`src/rtl/gate_share_pkg.sv`:
```
// Shared opcode and FSM state definitions for gate_share_arbiter and its arbiter.
package gate_share_pkg;

    localparam logic [1:0] OP_NAND = 2'b00;
    localparam logic [1:0] OP_AND  = 2'b01;
    localparam logic [1:0] OP_OR   = 2'b10;
    localparam logic [1:0] OP_XOR  = 2'b11;

    typedef enum logic {
        ST_IDLE = 1'b0,
        ST_HOLD = 1'b1
    } state_e;

endpackage

```
`src/rtl/rr_arbiter.sv`:
```
// Round-robin arbiter: grants the first requester after last_grant_i, wrapping at N_REQ.
module rr_arbiter #(
    parameter int N_REQ = 4,
    parameter int ID_W  = 2
) (
    input  logic [N_REQ-1:0] req_i,
    input  logic [ID_W-1:0]  last_grant_i,
    input  logic             en_i,
    output logic [N_REQ-1:0] gnt_o,
    output logic [ID_W-1:0]  gnt_idx_o,
    output logic             any_gnt_o
);

    logic [ID_W-1:0] idx;

    always_comb begin
        gnt_o     = '0;
        gnt_idx_o = '0;
        any_gnt_o = 1'b0;
        idx       = '0;
        // k runs 1..N_REQ so the previous winner is searched last
        for (int k = 1; k <= N_REQ; k++) begin
            idx = ID_W'((int'(last_grant_i) + k) % N_REQ);
            if (en_i && !any_gnt_o && req_i[idx]) begin
                any_gnt_o  = 1'b1;
                gnt_idx_o  = idx;
                gnt_o[idx] = 1'b1;
            end
        end
    end

endmodule

```
`src/rtl/gate_share_arbiter.sv`:
```
// Round-robin shared registered bitwise unit (NAND by default).
// Define GATE_SHARE_OPSEL_EN to add per-request opcode select (req_op/rsp_op).
module gate_share_arbiter
    import gate_share_pkg::*;
#(
    parameter int N_REQ = 4,
    parameter int WIDTH = 3,
    parameter int ID_W  = 2
) (
    input  logic                   clk,
    input  logic                   rst_n,
    input  logic [N_REQ-1:0]       req_valid,
    input  logic [N_REQ*WIDTH-1:0] req_a,
    input  logic [N_REQ*WIDTH-1:0] req_b,
    output logic [N_REQ-1:0]       req_ready,
    output logic                   rsp_valid,
    output logic [ID_W-1:0]        rsp_id,
    output logic [WIDTH-1:0]       rsp_data,
    input  logic                   rsp_ready,
    output logic                   busy
`ifdef GATE_SHARE_OPSEL_EN
    ,
    input  logic [N_REQ*2-1:0]     req_op,
    output logic [1:0]             rsp_op
`endif
);

    state_e           state_q, state_d;
    logic [ID_W-1:0]  last_q, last_d;
    logic [ID_W-1:0]  id_q, id_d;
    logic [WIDTH-1:0] data_q, data_d;
    logic [WIDTH-1:0] a_g, b_g, res;
    logic [1:0]       op_g;
    logic             can_accept;
    logic [N_REQ-1:0] gnt;
    logic [ID_W-1:0]  gnt_idx;
    logic             any_gnt;

    // A held result may be replaced in the same cycle it is consumed
    assign can_accept = (state_q == ST_IDLE) || rsp_ready;

    rr_arbiter #(.N_REQ(N_REQ), .ID_W(ID_W)) u_arb (
        .req_i        (req_valid),
        .last_grant_i (last_q),
        .en_i         (can_accept),
        .gnt_o        (gnt),
        .gnt_idx_o    (gnt_idx),
        .any_gnt_o    (any_gnt)
    );

    assign req_ready = gnt;

    always_comb begin
        a_g  = '0;
        b_g  = '0;
        op_g = OP_NAND;
        for (int i = 0; i < N_REQ; i++) begin
            if (gnt_idx == ID_W'(i)) begin
                a_g = req_a[i*WIDTH +: WIDTH];
                b_g = req_b[i*WIDTH +: WIDTH];
`ifdef GATE_SHARE_OPSEL_EN
                op_g = req_op[i*2 +: 2];
`endif
            end
        end
    end

    always_comb begin
        case (op_g)
            OP_AND:  res = a_g & b_g;
            OP_OR:   res = a_g | b_g;
            OP_XOR:  res = a_g ^ b_g;
            default: res = ~(a_g & b_g);
        endcase
    end

    always_comb begin
        state_d = state_q;
        last_d  = last_q;
        id_d    = id_q;
        data_d  = data_q;
        if (any_gnt) begin
            state_d = ST_HOLD;
            last_d  = gnt_idx;
            id_d    = gnt_idx;
            data_d  = res;
        end else if (state_q == ST_HOLD && rsp_ready) begin
            state_d = ST_IDLE;
        end
    end

    always_ff @(posedge clk or negedge rst_n) begin
        if (!rst_n) begin
            state_q <= ST_IDLE;
            last_q  <= ID_W'(N_REQ - 1);
            id_q    <= '0;
            data_q  <= '0;
        end else begin
            state_q <= state_d;
            last_q  <= last_d;
            id_q    <= id_d;
            data_q  <= data_d;
        end
    end

`ifdef GATE_SHARE_OPSEL_EN
    logic [1:0] op_q;

    always_ff @(posedge clk or negedge rst_n) begin
        if (!rst_n)       op_q <= OP_NAND;
        else if (any_gnt) op_q <= op_g;
    end

    assign rsp_op = op_q;
`endif

    assign rsp_valid = (state_q == ST_HOLD);
    assign busy      = (state_q == ST_HOLD);
    assign rsp_id    = id_q;
    assign rsp_data  = data_q;

endmodule

```
`config.mk`:
```
export PLATFORM = asap7
export DESIGN_NAME = gate_share_arbiter
export DESIGN_NICKNAME = d
export VERILOG_FILES = /design/src/rtl/gate_share_pkg.sv /design/src/rtl/rr_arbiter.sv /design/src/rtl/gate_share_arbiter.sv
export SDC_FILE = /design/constraint.sdc
export NUM_CORES = 1
export LEC_CHECK = 0
export CAP_MARGIN = 20
export CELL_PAD_IN_SITES_DETAIL_PLACEMENT = 0
export CELL_PAD_IN_SITES_GLOBAL_PLACEMENT = 1
export CORE_ASPECT_RATIO = 0.5
export CORE_MARGIN = 0.5
export CORE_UTILIZATION = 45
export CORNER = BC
export DETAILED_ROUTE_END_ITERATION = 12
export DONT_BUFFER_PORTS = 1
export PLACE_DENSITY = 0.84
export SLEW_MARGIN = 20
export SYNTH_ARGS = -nofsm -noshare
export SYNTH_HDL_FRONTEND = slang
export SYNTH_SLANG_ARGS = --single-unit
```
`constraint.sdc`:
```
# times in ps, capacitances in fF
create_clock -name clk -period 560 [get_ports clk]
set_clock_uncertainty 20 [all_clocks]
set_input_delay 28 -clock clk [delete_from_list [all_inputs] [get_ports clk]]
set_output_delay 28 -clock clk [all_outputs]
set_load 5 [all_outputs]
```
# --- Word level (Yosys, flattened, before mapping) ---
# Index checks and enable logic that the tools add are counted.
word_totals:
  ff_bits: 8
  inputBits: 31
  output_inout_bits: 11
  word_cells: 81
classes:
  add_sub_neg: 4
  n_lt_le_gt_ge: 8
  n_eq_ne: 3
  n_mux: 38
  bitwise: 6
  reduce_logical: 18
op_table:
  columns: ["operator", "n"]
  rows:
  - ["two-way mux 3 bit", 8]
  - ["two-way mux 4 bit", 4]
  - ["two-way mux 1 bit", 14]
  - ["logical AND 1 bit", 12]
  - ["< comparator 2 x 3 -> 1 bit, second input constant", 4]
  - ["bitwise OR 4 bit", 3]
  - ["binary-select mux 1 bit (select 2 bit)", 4]
  - ["demux 1 bit (select 2 bit)", 4]
  - [">= comparator 2 x 1 -> 1 bit, second input constant", 4]
  - ["two-way mux 2 bit", 4]
  - ["adder 2 x 1 -> 2 bit, second input constant", 2]
  - ["adder 2 bit, second input constant", 2]
  - ["== test 2 bit, second input constant", 2]
  - ["AND 3 bit", 1]
  - ["zero test 1 bit", 3]
  - ["inverter 3 bit", 1]
  - ["== test 2 x 1 -> 1 bit, second input constant", 1]
  - ["zero test 2 bit", 1]
  - ["nonzero test 2 bit", 1]
  - ["logical OR 1 bit", 1]
  - ["inverter 1 bit", 1]

# --- Depth between registers and ports, before layout ---
# Gate-level depths: netlist of the first run.
depth:
  word_depth: 24
  depth_mapped: 10
  depth_no_buf: 8

# --- By module ---
# From an unflattened synthesis of the first run, not the netlist that was laid out.
unflattened:
  hier_cells: 124
  area_unflattened_um2: 14.420
modules_own_cells:
  columns: ["mod", "instances", "cells_per_inst", "area_per_inst_um2", "seq_area_each_um2"]
  rows:
  - ["gate_share_arbiter", 1, 52, 7.319, 3.033]
  - ["rr_arbiter", 1, 72, 7.100, 0.000]

# --- Worst setup path before layout of the first run ---
# OpenSTA, ideal clock, no wires.
synth_timing:
  kind: "register to register"
  from: "register last_q[0]"
  to: "register data_q[2], in the netlist rsp_data[2]"
  setup_ps: 14.7
  arrival_ps: 254.4
  t_required_ps: 525.3
  path_slack_ps: 270.8
  path_stages_with_launch: 10
  n_path_buf: 1
  period_less_slack_ps: 289.2
  cell_sequence: "DFFASRHQNx1 -> AND2x2 -> AO21x2 -> AO22x2 -> OR5x1 -> NAND3x1 -> BUFx6f -> OR4x1 -> AND4x1 -> OA31x2"
synth_via:
  elab_chain_len: 24
  elab_cells_between_ends: 44
  classes_between: "4 x add/sub; 3 x eq/ne; 24 x mux; 2 x bitwise; 11 x reduce/logical"
synth_lines:
  columns: ["element", "line", "text"]
  rows:
  - ["from (decl)", "gate_share_arbiter.sv:29", "logic [ID_W-1:0] last_q, last_d;"]
  - ["from (signal assigned)", "gate_share_arbiter.sv:95", "last_q <= ID_W'(N_REQ - 1);"]
  - ["from (signal assigned)", "gate_share_arbiter.sv:100", "last_q <= last_d;"]
  - ["adder 2 x 1 -> 2 bit", "rr_arbiter.sv:23", "idx = ID_W'((int'(last_grant_i) + k) % N_REQ);"]
  - ["binary-select mux 1 bit (select 2 bit)", "rr_arbiter.sv:24", "if (en_i && !any_gnt_o && req_i[idx]) begin"]
  - ["two-way mux 1 bit (not written as such)", "rr_arbiter.sv:24", null]
  - ["logical AND 1 bit", "rr_arbiter.sv:24", null]
  - ["two-way mux 1 bit", "rr_arbiter.sv:24", null]
  - ["zero test 1 bit", "rr_arbiter.sv:24", null]
  - ["logical AND 1 bit (2 in series)", "rr_arbiter.sv:24", null]
  - ["two-way mux 1 bit", "rr_arbiter.sv:24", null]
  - ["(+3 left out)", null, null]
  - ["two-way mux 1 bit", "rr_arbiter.sv:24", null]
  - ["zero test 1 bit", "rr_arbiter.sv:24", null]
  - ["logical AND 1 bit (2 in series)", "rr_arbiter.sv:24", null]
  - ["two-way mux 2 bit", "rr_arbiter.sv:24", null]
  - ["zero test 2 bit", "gate_share_arbiter.sv:58", "if (gnt_idx == ID_W'(i)) begin"]
  - ["two-way mux 3 bit (4 in series)", "gate_share_arbiter.sv:58", null]
  - ["AND 3 bit", "gate_share_arbiter.sv:73", "default: res = ~(a_g & b_g);"]
  - ["inverter 3 bit", "gate_share_arbiter.sv:73", null]
  - ["to (signal assigned)", "gate_share_arbiter.sv:102", "data_q <= data_d;"]
  - ["to (decl)", "gate_share_arbiter.sv:31", "logic [WIDTH-1:0] data_q, data_d;"]
# Parallel ways exist; a longest one is shown, timed or not. The select of a mux whose other input is x is not followed.
# A chain may end at the register's enable or synchronous reset.

# --- Worst setup path after layout of the first run ---
layout_timing:
  from: "register last_q[1]"
  to: "output req_ready[2]"
layout_via:
  elab_chain_len: 17
  elab_cells_between_ends: 52
  classes_between: "4 x add/sub; 8 x order compare; 23 x mux; 3 x bitwise; 14 x reduce/logical"
layout_lines:
  columns: ["element", "line", "text"]
  rows:
  - ["parallel branches: the longest is 16 deep, another holds < comparator 2 x 3 -> 1 bit", null, null]
  - ["two-way mux 4 bit (*)", "rr_arbiter.sv:24", null]
  - ["to (decl)", "gate_share_arbiter.sv:15", "output logic [N_REQ-1:0] req_ready,"]
# Every way passes the cells marked *. The select of a mux whose other input is x is not followed.

==> key figures, run 1 <==
Status
  • Outcome: finished clean

Synth
  • Synth area leaders: DFFASRHQNx1, AO211x2, AND2x2
  • Seq/Total Area, Yosys: 20.2%
  • Yosys warns: 1
  • Prevailing post-synth register cell: DFFASRHQNx1
  • Largest family of logic cells by synthesized area: compound AO/OA/AOI/OAI gates
  • Yosys top cell area share: 20.2%
  • Post-synthesis xor/xnor area fraction: 0%
  • Area share of fa/ha/maj cells after synthesis: 0%
  • Avg Inst Size Synth: 0.120 sq um
  • Synth Register Bits: 8
  • Yosys cell types: 34
  • Area of the mapped netlist: 15.0 sq um
  • Async SR Flop Fraction: 100%
  • Mapped Cells: 125
  • Cell taking the most area after synthesis: DFFASRHQNx1
  • Post-synthesis simple-gate area fraction: ~28%
  • Compound-Gate Fraction of Synth Area: 39.6%

Global route
  • Vias in the first global route: 1100
  • M4 usage: 2.75%
  • GRT Total Usage: under 10%
  • M2 usage: 17.8%
  • First-pass GRT wire length: 466 um
  • GR M3 Demand/Resource: 15.2%
  • Grt ovf: 0
  • Largest net degree at the start of global routing: 16
  • Most Used Layer, Global Route: M2

Worst setup path
  • Crit. End Element: output pin
  • Reg2reg path depth: 8
  • RR Endpoint: rsp_data[2]
  • Critical path arrival: 301 ps
  • Reg-to-reg slack, setup: 229 ps
  • Critical Path Fanout Max: 15
  • Reg2reg start: last_q[1]
  • Critical path required time: approximately 510 ps
  • CP Class: flip-flop to output pin
  • Startpoint Class: flip-flop

Placement
  • HPWL after DPL: 228 um
  • I/O Buffers: 0
  • Post-Place Setup Slack: 235 ps
  • Routability cong.: 0.496

Layout
  • Layout net count: approximately 160
  • Inserted Diodes: 0
  • Area Overhead vs Synth: 4.84%
  • Ratio of cells with drive above 1 in the final layout: 31.3%
  • Layout Utilization: 51.5%

STA
  • Final Cycle Share: between 60% and 70%
  • Post-layout min period: 349 ps
  • Slew Limit Fails: 0
  • Slew headroom: 73.1%
  • Max Clk Rate: 2.86 GHz
  • Setup violations, final: 0
  • RSZ-0062 raised after global routing: false
  • TNS Setup: 0 ps
  • Slew @ Worst Pin: 86.1 ps
  • Final setup margin: 211 ps
  • Worst hold slack: 0.708 ps
  • Endpoints failing hold: 0

CTS
  • Root Buffer: BUFx2
  • Max H-tree Level: 1
  • Worst-Skew Late Latency: 28 ps
  • TritonCTS buffer count: 3
  • Setup Buffers After CTS: 0
  • Clock buffer depth: 2
  • CTS tree: built
  • Clock Sinks: 8
  • Clk slew on worst S/H paths: 13 ps

Run
  • Max-cap viol count: 0

Floorplan
  • Top-Level Pins: 42
  • Starting Density: approximately half
  • Die height: 5.09 um
  • Full die area: 46.7 sq um
  • CORE AREA: 30.6 sq um
  • Num rows: 14
  • Die Wd: 9.18 um

Min path
  • Min-delay worst type: primary input to async pin

Route
  • Vias: 1218
  • Drc violations: 0
  • Detailed Routing Iterations Pass 1: 4
  • Wire per inst: 1.87 um
  • WL final: 297 um
  • Post-route antenna net violation count: 0
  • DR vias/cell: 7.66
  • Initial DRC Count: 5
-- synthesized netlist by cell type, drive strengths merged (3+ instances only) --
library cell  count
AND2             11
AND3              3
AO21             11
AO211             4
AO32              3
AOI21             3
AOI211            3
BUF               8
DFFASRHQN         8
INV              20
NAND2             7
OA21              6
OA211             5
OAI21             4
OR3               4
OR4               7
-- cells by family after synthesis --
| group | count (synthesis) |
|---|---|
| AND/OR/NAND/NOR | 42 |
| buffers and inverters | 28 |
| other | 1 |
| AO/OA/AOI/OAI | 46 |
| flip-flops | 8 |
-- metrics by stage --
step | cells | cell area [sq um]
after global placement | 152 | 15.3
after CTS | 159 | 15.8
after global routing | 159 | 15.8
after floorplan | 132 | 15.4
after detailed placement | 152 | 15.3
final | 159 | 15.8
-- critical path, stage by stage (launching register included) --
cell	delay, ps
DFFASRHQNx1	77
INVx2	24
AO21x1	25
AO22x1	27
OR5x1	38
AND3x1	31
AND2x4	26
NOR2x1	20
-- layer usage --
layer / routed length, um / vias to the layer above / share of wire [%]
M6: 0 / 0 / 0
M2: 119 / 633 / 40
M5: 18 / 0 / 6.1
M3: 125 / 98 / 42
M1: - / 458 / -
M7: 0 / - / 0
M4: 34 / 29 / 11
-- worst max-delay path by stage --
stage              start           end  slack [ps]  cells past startpoint
2_1_floorplan  last_q[0]   rsp_data[2]         271                      9
3_3_place_gp   last_q[1]   rsp_data[2]         237                      8
3_5_place_dp   last_q[1]   rsp_data[2]         235                      8
4_1_cts        last_q[1]  req_ready[2]         214                      7
5_1_grt        last_q[1]  req_ready[2]         204                      7
6_report       last_q[1]  req_ready[2]         211                      7
-- cells in the final DEF, fill, tap and decap left out, types with 2 or more instances in the layout --
cell type    count
INVx1           18
AND2x2          10
AO21x1           9
DFFASRHQNx1      8
TIEHIx1          8
OR4x1            7
NAND2x1          7
BUFx2            7
OA21x2           6
OA211x2          5
OR3x1            4
AO211x2          4
OAI21x1          4
AOI211x1         3
AOI21x1          3
AND3x1           3
AO32x1           3
AO21x2           2
NOR2x1           2
AOI22x1          2
OR5x1            2
NAND3x1          2
AND4x1           2
OA31x2           2
-- what timing repair did --
item | 4_1_cts | 5_1_grt
hold buffers | 4 | 0
gates resized for setup | 0 | 0
endpoints found under the hold margin | 9 | 0
-- sequential cells by signal (all words and copies together), names as in the netlist --
register and count:
rsp_data 3, last_q 2, rsp_id 2, busy 1
-- final cells by class --
type	instances	area [sq um]
fill	178	14.8
tie	8	0.350
inverter	20	0.919
sequential	8	3.03
clock buffer	3	0.219
tap	28	0.816
timing repair buffer	4	0.292
multi-input combinational	88	10.1
Power of run 1 is not shown: default switching activity piles up to over one toggle a cycle in this logic, so the estimate is an artifact.
==> inputs of run 2 (changes only) <==
Settings changed: ABC_AREA from default to 1.
Clock period 560 ps to 350 ps, I/O delays scaled along.
==> run 2 against run 1 <==
The run now ends with negative hold slack unresolved. Setup slack lost 200 ps. Register-to-register slack lost 220 ps. Synthesized area grew 8.2%. Die area grew 7.0%. Hold slack lost 1.0 ps. Synthesized cell count grew 12%. Critical endpoint is now rsp_data[2]. Largest cell class unchanged. Highest routed layer unchanged.
==> key figures, run 2 <==
Route
  • Initial DRC Count: 8 (was 5)
  • Drc violations: 0 (unchanged)
  • Vias: 1201 (was 1218)
  • Wire per inst: 1.37 um (was 1.87 um)
  • WL final: 281 um (was 297 um)
  • Detailed Routing Iterations Pass 1: 2 (was 4)
  • DR vias/cell: 5.86 (was 7.66)
  • Post-route antenna net violation count: 0 (unchanged)

Run
  • Max-cap viol count: 0 (unchanged)

CTS
  • Post-cts gate resize count: 0 (unchanged)
  • Clock Sinks: 8 (unchanged)
  • CTS tree: built (unchanged)
  • Root Buffer: BUFx2 (unchanged)
  • Worst-Skew Late Latency: 27 ps (was 28 ps)
  • Max H-tree Level: 1 (unchanged)
  • Clock buffer depth: 2 (unchanged)
  • Clk slew on worst S/H paths: 11 ps (was 13 ps)
  • TritonCTS buffer count: 3 (unchanged)

Min path
  • Hold endpoint: rsp_data[0]
  • Min-delay worst type: primary input to flip-flop (was primary input to async pin)
  • Hold Path Origin: req_a[3]
  • Worst Hold Depth: 6

Floorplan
  • Die height: 5.25 um (was 5.09 um)
  • Full die area: 49.9 sq um (was 46.7 sq um)
  • CORE AREA: 34.1 sq um (was 30.6 sq um)
  • Num rows: 15 (was 14)
  • Die Wd: 9.51 um (was 9.18 um)
  • Top-Level Pins: 42 (unchanged)
  • Starting Density: 47.7% (was 49.1%)

Layout
  • Commonest cells after routing, fill and taps aside: BUFx2, NAND2x1, INVx1 (was INVx1, AND2x2, AO21x1)
  • Layout net count: 208 (was 164)
  • Most common cell after layout, fill and taps aside: BUFx2 (was INVx1)
  • Ratio of cells with drive above 1 in the final layout: 29.1% (was 31.3%)
  • Inserted Diodes: 0 (unchanged)
  • Number of flip-flops in the largest register: 3 (unchanged)
  • Area Overhead vs Synth: 18.3% (was 4.84%)

STA
  • Slew headroom: 76.0% (was 73.1%)
  • Slew Limit Fails: 0 (unchanged)
  • Slew @ Worst Pin: 76.8 ps (was 86.1 ps)
  • RSZ-0062 raised after global routing: false (unchanged)
  • Post-layout min period: 337 ps
  • TNS Setup: 0 ps (unchanged)
  • Max Clk Rate: 2.97 GHz
  • Final Cycle Share: 96.2%
  • Setup violations, final: 0 (unchanged)
  • Endpoints failing hold: 1 (was 0)
  • Worst hold slack: -0.287 ps (was 0.708 ps)

Worst setup path
  • Critical Path Fanout Max: 10 (was 15)
  • Critical path required time: 343 ps (was 512 ps)
  • Startpoint Class: flip-flop (unchanged)
  • Reg2reg start: last_q[0] (was last_q[1])
  • Crit. End Element: flip-flop (was output pin)
  • Reg-to-reg slack, setup: 13 ps (was 229 ps)
  • CP Class: flip-flop to flip-flop (was flip-flop to output pin)
  • Critical path arrival: 330 ps (was 301 ps)
  • RR Endpoint: rsp_data[2] (unchanged)
  • CP startpoint: last_q[0] (was last_q[1])
  • Reg2reg path depth: 17 (was 8)

Status
  • Outcome: finished with violations (was finished clean)
  • Failing checks: negative hold slack

Synth
  • Area of the mapped netlist: 16.3 sq um (was 15.0 sq um)
  • Prevailing post-synth register cell: DFFASRHQNx1 (unchanged)
  • Synth area leaders: DFFASRHQNx1, NAND2x1, OAI21x1 (was DFFASRHQNx1, AO211x2, AND2x2)
  • Seq/Total Area, Yosys: 18.6% (was 20.2%)
  • Commonest cells post-synth: NAND2x1, INVx1, NOR2x1, OAI21x1 (was INVx1, AND2x2, AO21x1, DFFASRHQNx1)
  • Synth Register Bits: 8 (unchanged)
  • Yosys warns: 1 (unchanged)
  • Cell taking the most area after synthesis: DFFASRHQNx1 (unchanged)
  • Yosys top cell area share: 18.6% (was 20.2%)
  • Mapped Cells: 140 (was 125)
  • Async SR Flop Fraction: 100% (unchanged)
  • Yosys cell types: 26 (was 34)
  • Avg Inst Size Synth: 0.116 sq um (was 0.120 sq um)
  • Top-count cell post-synth: NAND2x1 (was INVx1)

Placement
  • I/O Buffers: 0 (unchanged)
  • HPWL after DPL: 238 um (was 228 um)
  • Routability cong.: 0.569 (was 0.496)

Global route
  • Vias in the first global route: 1220 (was 1100)
  • GRT Total Usage: 7.43% (was 7.84%)
  • First-pass GRT wire length: 481 um (was 466 um)
  • Grt ovf: 0 (unchanged)
  • Largest net degree at the start of global routing: 11 (was 16)
## run 2: cell count changes in the layout (fill, tap and decap cells not counted), sizes merged, moves of 6 or more
cell / delta
AND2: -9
AND3: +6
AOI21: +6
BUF: +25
NAND2: +19
NOR2: +18
OA21: -6
OAI21: +9
OR4: -6
## run 2: worst max path at each step
stage                   endpoint  slack [ps]
floorplan            rsp_data[2]          45
global placement     rsp_data[2]          33
detailed placement   rsp_data[2]          27
CTS                 req_ready[3]           3
global route         rsp_data[2]           1
finish               rsp_data[2]          13
## run 2: worst max-delay path, stage by stage, from the launching register on
cell and delay (ps):
DFFASRHQNx1 39, BUFx3 26, XNOR2x1 29, INVx3 16, NOR2x2 14, NOR2x2 18
NOR2x2 18, NAND2x1 13, NAND2x1 9, OAI21x1 21, INVx4 17, NAND2x2 18
INVx5 8, AOI22x1 11, BUFx2 15, NAND2x1 5, BUFx2 14, AOI21x1 7
## run 2: metrics by stage
stage                     hold slack, ps  std cells  area (sq um)  setup slack [ps]  util [%]
after floorplan                    -28.3        147          16.6              45.0         -
after global placement             -27.2        178          17.2              32.5      50.4
after detailed placement           -27.4        178          17.2              27.4      50.4
after CTS                         0.0324        202          18.9              2.87      55.5
after global routing               0.278        205          19.3              1.26      56.5
final                             -0.287        205          19.3              13.2      56.5
## run 2: what timing repair did
action | CTS | global route
setup endpoints to repair | 0 | 3
hold buffers | 21 | 0
setup buffers | 0 | 3
hold endpoints to repair | 12 | 0
## run 2: cell families (layout without fill, tap and decap cells)
logic type | after synthesis | in the layout | synth area share, %
compound gates | 32 | 32 | 21.8
xor+xnor | 1 | 1 | 1.07
buf+inv | 29 | 57 | 12.8
flops | 8 | 8 | 18.6
other cells | 1 | 8 | 0.269
simple gates | 69 | 69 | 45.4
## run 2: final cells by class
class                   instances  area [sq um]
inverters                      25          1.37
flip-flops and latches          8          3.03
clock buffers                   3         0.219
repair buffers                 29          2.29
multi-input cells             102          11.1
tie cells                       8         0.350
well taps                      30         0.875
fillers                       193          14.9
## run 2: layer usage
layer  up-vias  routed length, um  part of all wire, %  global-route usage [%]
M1         507                  -                    -                       -
M2         598                113                   40                    17.6
M3          72                128                   46                    14.0
M4          24                 28                   10                    3.19
M5           0                 10                  3.6                    1.52
M6           0                  0                    0                       0
M7           -                  0                    0                       0
Power of run 2 is left out for the same reason.
==> inputs of run 3 (changes only) <==
Settings changed: ABC_AREA 1 to default.
==> run 3 against run 2 <==
The flow now finishes without violations. Die area shrank 6.5%. Utilization shrank 2.0 points. Sequential share of layout area grew 2.5 points.
==> key figures, run 3 (synthesis gave the netlist of run 1 again) <==
Floorplan
  • Top-Level Pins: 42 (unchanged)
  • Full die area: 46.7 sq um (was 49.9 sq um)
  • Starting Density: 49.1% (was 47.7%)
  • Die Wd: 9.18 um (was 9.51 um)
  • CORE AREA: 30.6 sq um (was 34.1 sq um)
  • Die height: 5.09 um (was 5.25 um)
  • Num rows: 14 (was 15)

Layout
  • Area Overhead vs Synth: 10.8% (was 18.3%)
  • Inserted Diodes: 0 (unchanged)
  • Commonest cells after routing, fill and taps aside: INVx1, BUFx2, AND2x2 (was BUFx2, NAND2x1, INVx1)
  • Final instance area: 16.7 sq um (was 19.3 sq um)
  • Number of flip-flops in the largest register: 3 (unchanged)
  • Layout net count: 176 (was 208)
  • FILL cells: 159 (was 193)
  • Layout Utilization: 54.4% (was 56.5%)
  • Ratio of cells with drive above 1 in the final layout: 37.1% (was 29.1%)

Route
  • M2 WL: 111 um (was 113 um)
  • Vias: 1266 (was 1201)
  • WL final: 304 um (was 281 um)
  • M3 wire length: 138 um (was 128 um)
  • DR vias/cell: 7.40 (was 5.86)
  • Post-route antenna net violation count: 0 (unchanged)
  • Drc violations: 0 (unchanged)
  • Detailed Routing Iterations Pass 1: 4 (was 2)
  • Wire per inst: 1.78 um (was 1.37 um)
  • DR WL M4: 38 um (was 28 um)
  • Initial DRC Count: 13 (was 8)

Worst setup path
  • Max incr delay on CP: 62 ps (was 39 ps)
  • Critical path required time: 346 ps (was 343 ps)
  • Worst Path Buf+Inv: 3 (was 6)
  • Crit-path cells: AND2x2 -> AO21x2 -> AO22x2 -> AO32x1 -> AO21x1 -> OA211x2 -> BUFx2 -> AOI211x1 -> BUFx2 -> OA31x2 -> BUFx2 (was BUFx3 -> XNOR2x1 -> INVx3 -> NOR2x2 -> NOR2x2 -> NOR2x2 -> NAND2x1 -> NAND2x1 -> OAI21x1 -> INVx4 -> NAND2x2 -> INVx5 -> AOI22x1 -> BUFx2 -> NAND2x1 -> BUFx2 -> AOI21x1)
  • Crit. End Element: flip-flop (unchanged)
  • CP max-delay cell: DFFASRHQNx1 (unchanged)
  • Critical Path Fanout Max: 11 (was 10)
  • Most frequent CP cell: BUFx2
  • Critical path arrival: 332 ps (was 330 ps)
  • Reg-to-reg slack, setup: 13 ps (about the same)
  • CP delay by family, top: compound AO/OA/AOI/OAI gates (was simple AND/OR/NAND/NOR gates)
  • Startpoint Class: flip-flop (unchanged)
  • CP Class: flip-flop to flip-flop (unchanged)

Global route
  • GRT Total Usage: 8.29% (was 7.43%)
  • Largest net degree at the start of global routing: 12 (was 11)
  • First-pass GRT wire length: 489 um (was 481 um)
  • Grt ovf: 0 (unchanged)
  • Vias in the first global route: 1162 (was 1220)

STA
  • TNS Setup: 0 ps (unchanged)
  • RSZ-0062 raised after global routing: false (unchanged)
  • Worst hold slack: 0.269 ps (was -0.287 ps)
  • Max Clk Rate: 2.97 GHz (about the same)
  • Slew Limit Fails: 0 (unchanged)
  • Slew headroom: 79.3% (was 76.0%)
  • Setup violations, final: 0 (unchanged)
  • Final Cycle Share: 96.2% (about the same)
  • Post-layout min period: 337 ps (about the same)
  • Endpoints failing hold: 0 (was 1)
  • Slew @ Worst Pin: 66.4 ps (was 76.8 ps)

Run
  • Max-cap viol count: 0 (unchanged)

CTS
  • CTS tree: built (unchanged)
  • Max H-tree Level: 1 (unchanged)
  • Root Buffer: BUFx2 (unchanged)
  • Clk slew on worst S/H paths: 13 ps (was 11 ps)
  • TritonCTS buffer count: 3 (unchanged)
  • Worst-Skew Late Latency: 28 ps (was 27 ps)
  • Setup Buffers After CTS: 0 (unchanged)
  • Clock buffer depth: 2 (unchanged)
  • Post-cts gate resize count: 0 (unchanged)
  • Clock Sinks: 8 (unchanged)

Placement
  • HPWL after DPL: 228 um (was 238 um)
  • Placed Instance Area: 15.4 sq um (was 17.2 sq um)
  • Routability cong.: 0.504 (was 0.569)
  • I/O Buffers: 0 (unchanged)

Status
  • Outcome: finished clean (was finished with violations)

Min path
  • Min-delay worst type: primary input to flip-flop (unchanged)
==> run 3: changes by cell type in the layout (fill, tap and decap cells not counted), sizes merged, moves of 9 or more <==
cell / delta
NOR2: -18
OAI21: -9
AND2: +9
BUF: -13
NAND2: -19
==> run 3: path summary, 6_finish.rpt <==
path                           start     endpoint  cells past startpoint
max                        last_q[0]  rsp_data[1]                     11
min                         req_a[8]  rsp_data[2]                      4
max reg2reg                last_q[0]  rsp_data[1]                     11
min reg2reg                rsp_id[1]    rsp_id[1]                      1
max in group asynchronous      rst_n    last_q[0]                      4
min in group asynchronous      rst_n    rsp_id[0]                      4
==> run 3: per-layer routing <==
| metal | vias up | share of wire (%) | global-route usage (%) |
|---|---|---|---|
| M1 | 482 | - | - |
| M2 | 650 | 37 | 17.9 |
| M3 | 103 | 45 | 16.9 |
| M4 | 31 | 13 | 3.36 |
| M5 | 0 | 4.6 | 1.93 |
| M6 | 0 | 0 | 0 |
| M7 | - | 0 | 0 |
==> run 3: worst register-to-register path: stages, from the launching register on <==
cell and delay [ps]:
DFFASRHQNx1 62, AND2x2 29, AO21x2 21, AO22x2 23
AO32x1 28, AO21x1 37, OA211x2 34, BUFx2 14
AOI211x1 9, BUFx2 17, OA31x2 18, BUFx2 13
==> run 3: metrics by stage <==
| stage | cells | worst slack, ps |
|---|---|---|
| 6_report | 171 | 13.2 |
| 5_1_grt | 171 | 5.77 |
| 4_1_cts | 171 | 15.9 |
| 3_5_place_dp | 153 | 43.6 |
| 3_3_place_gp | 153 | 44.2 |
| 2_1_floorplan | 132 | 60.8 |
==> run 3: cell type report <==
| class | count | area, sq um | share of cell area [%] |
|---|---|---|---|
| Tie cell | 8 | 0.350 | 2.10 |
| Inverter | 20 | 0.919 | 5.51 |
| Sequential cell | 8 | 3.03 | 18.2 |
| Tap cell | 28 | 0.816 | 4.90 |
| Multi-Input combinational cell | 88 | 10.1 | 60.9 |
| Timing Repair Buffer | 16 | 1.18 | 7.09 |
| Clock buffer | 3 | 0.219 | 1.31 |
==> run 3: repair_timing <==
action | in CTS | in global routing
hold endpoints to repair | 12 | 0
endpoints found under the setup margin | 0 | 0
hold buffers | 15 | 0
Power of run 3 is left out for the same reason.
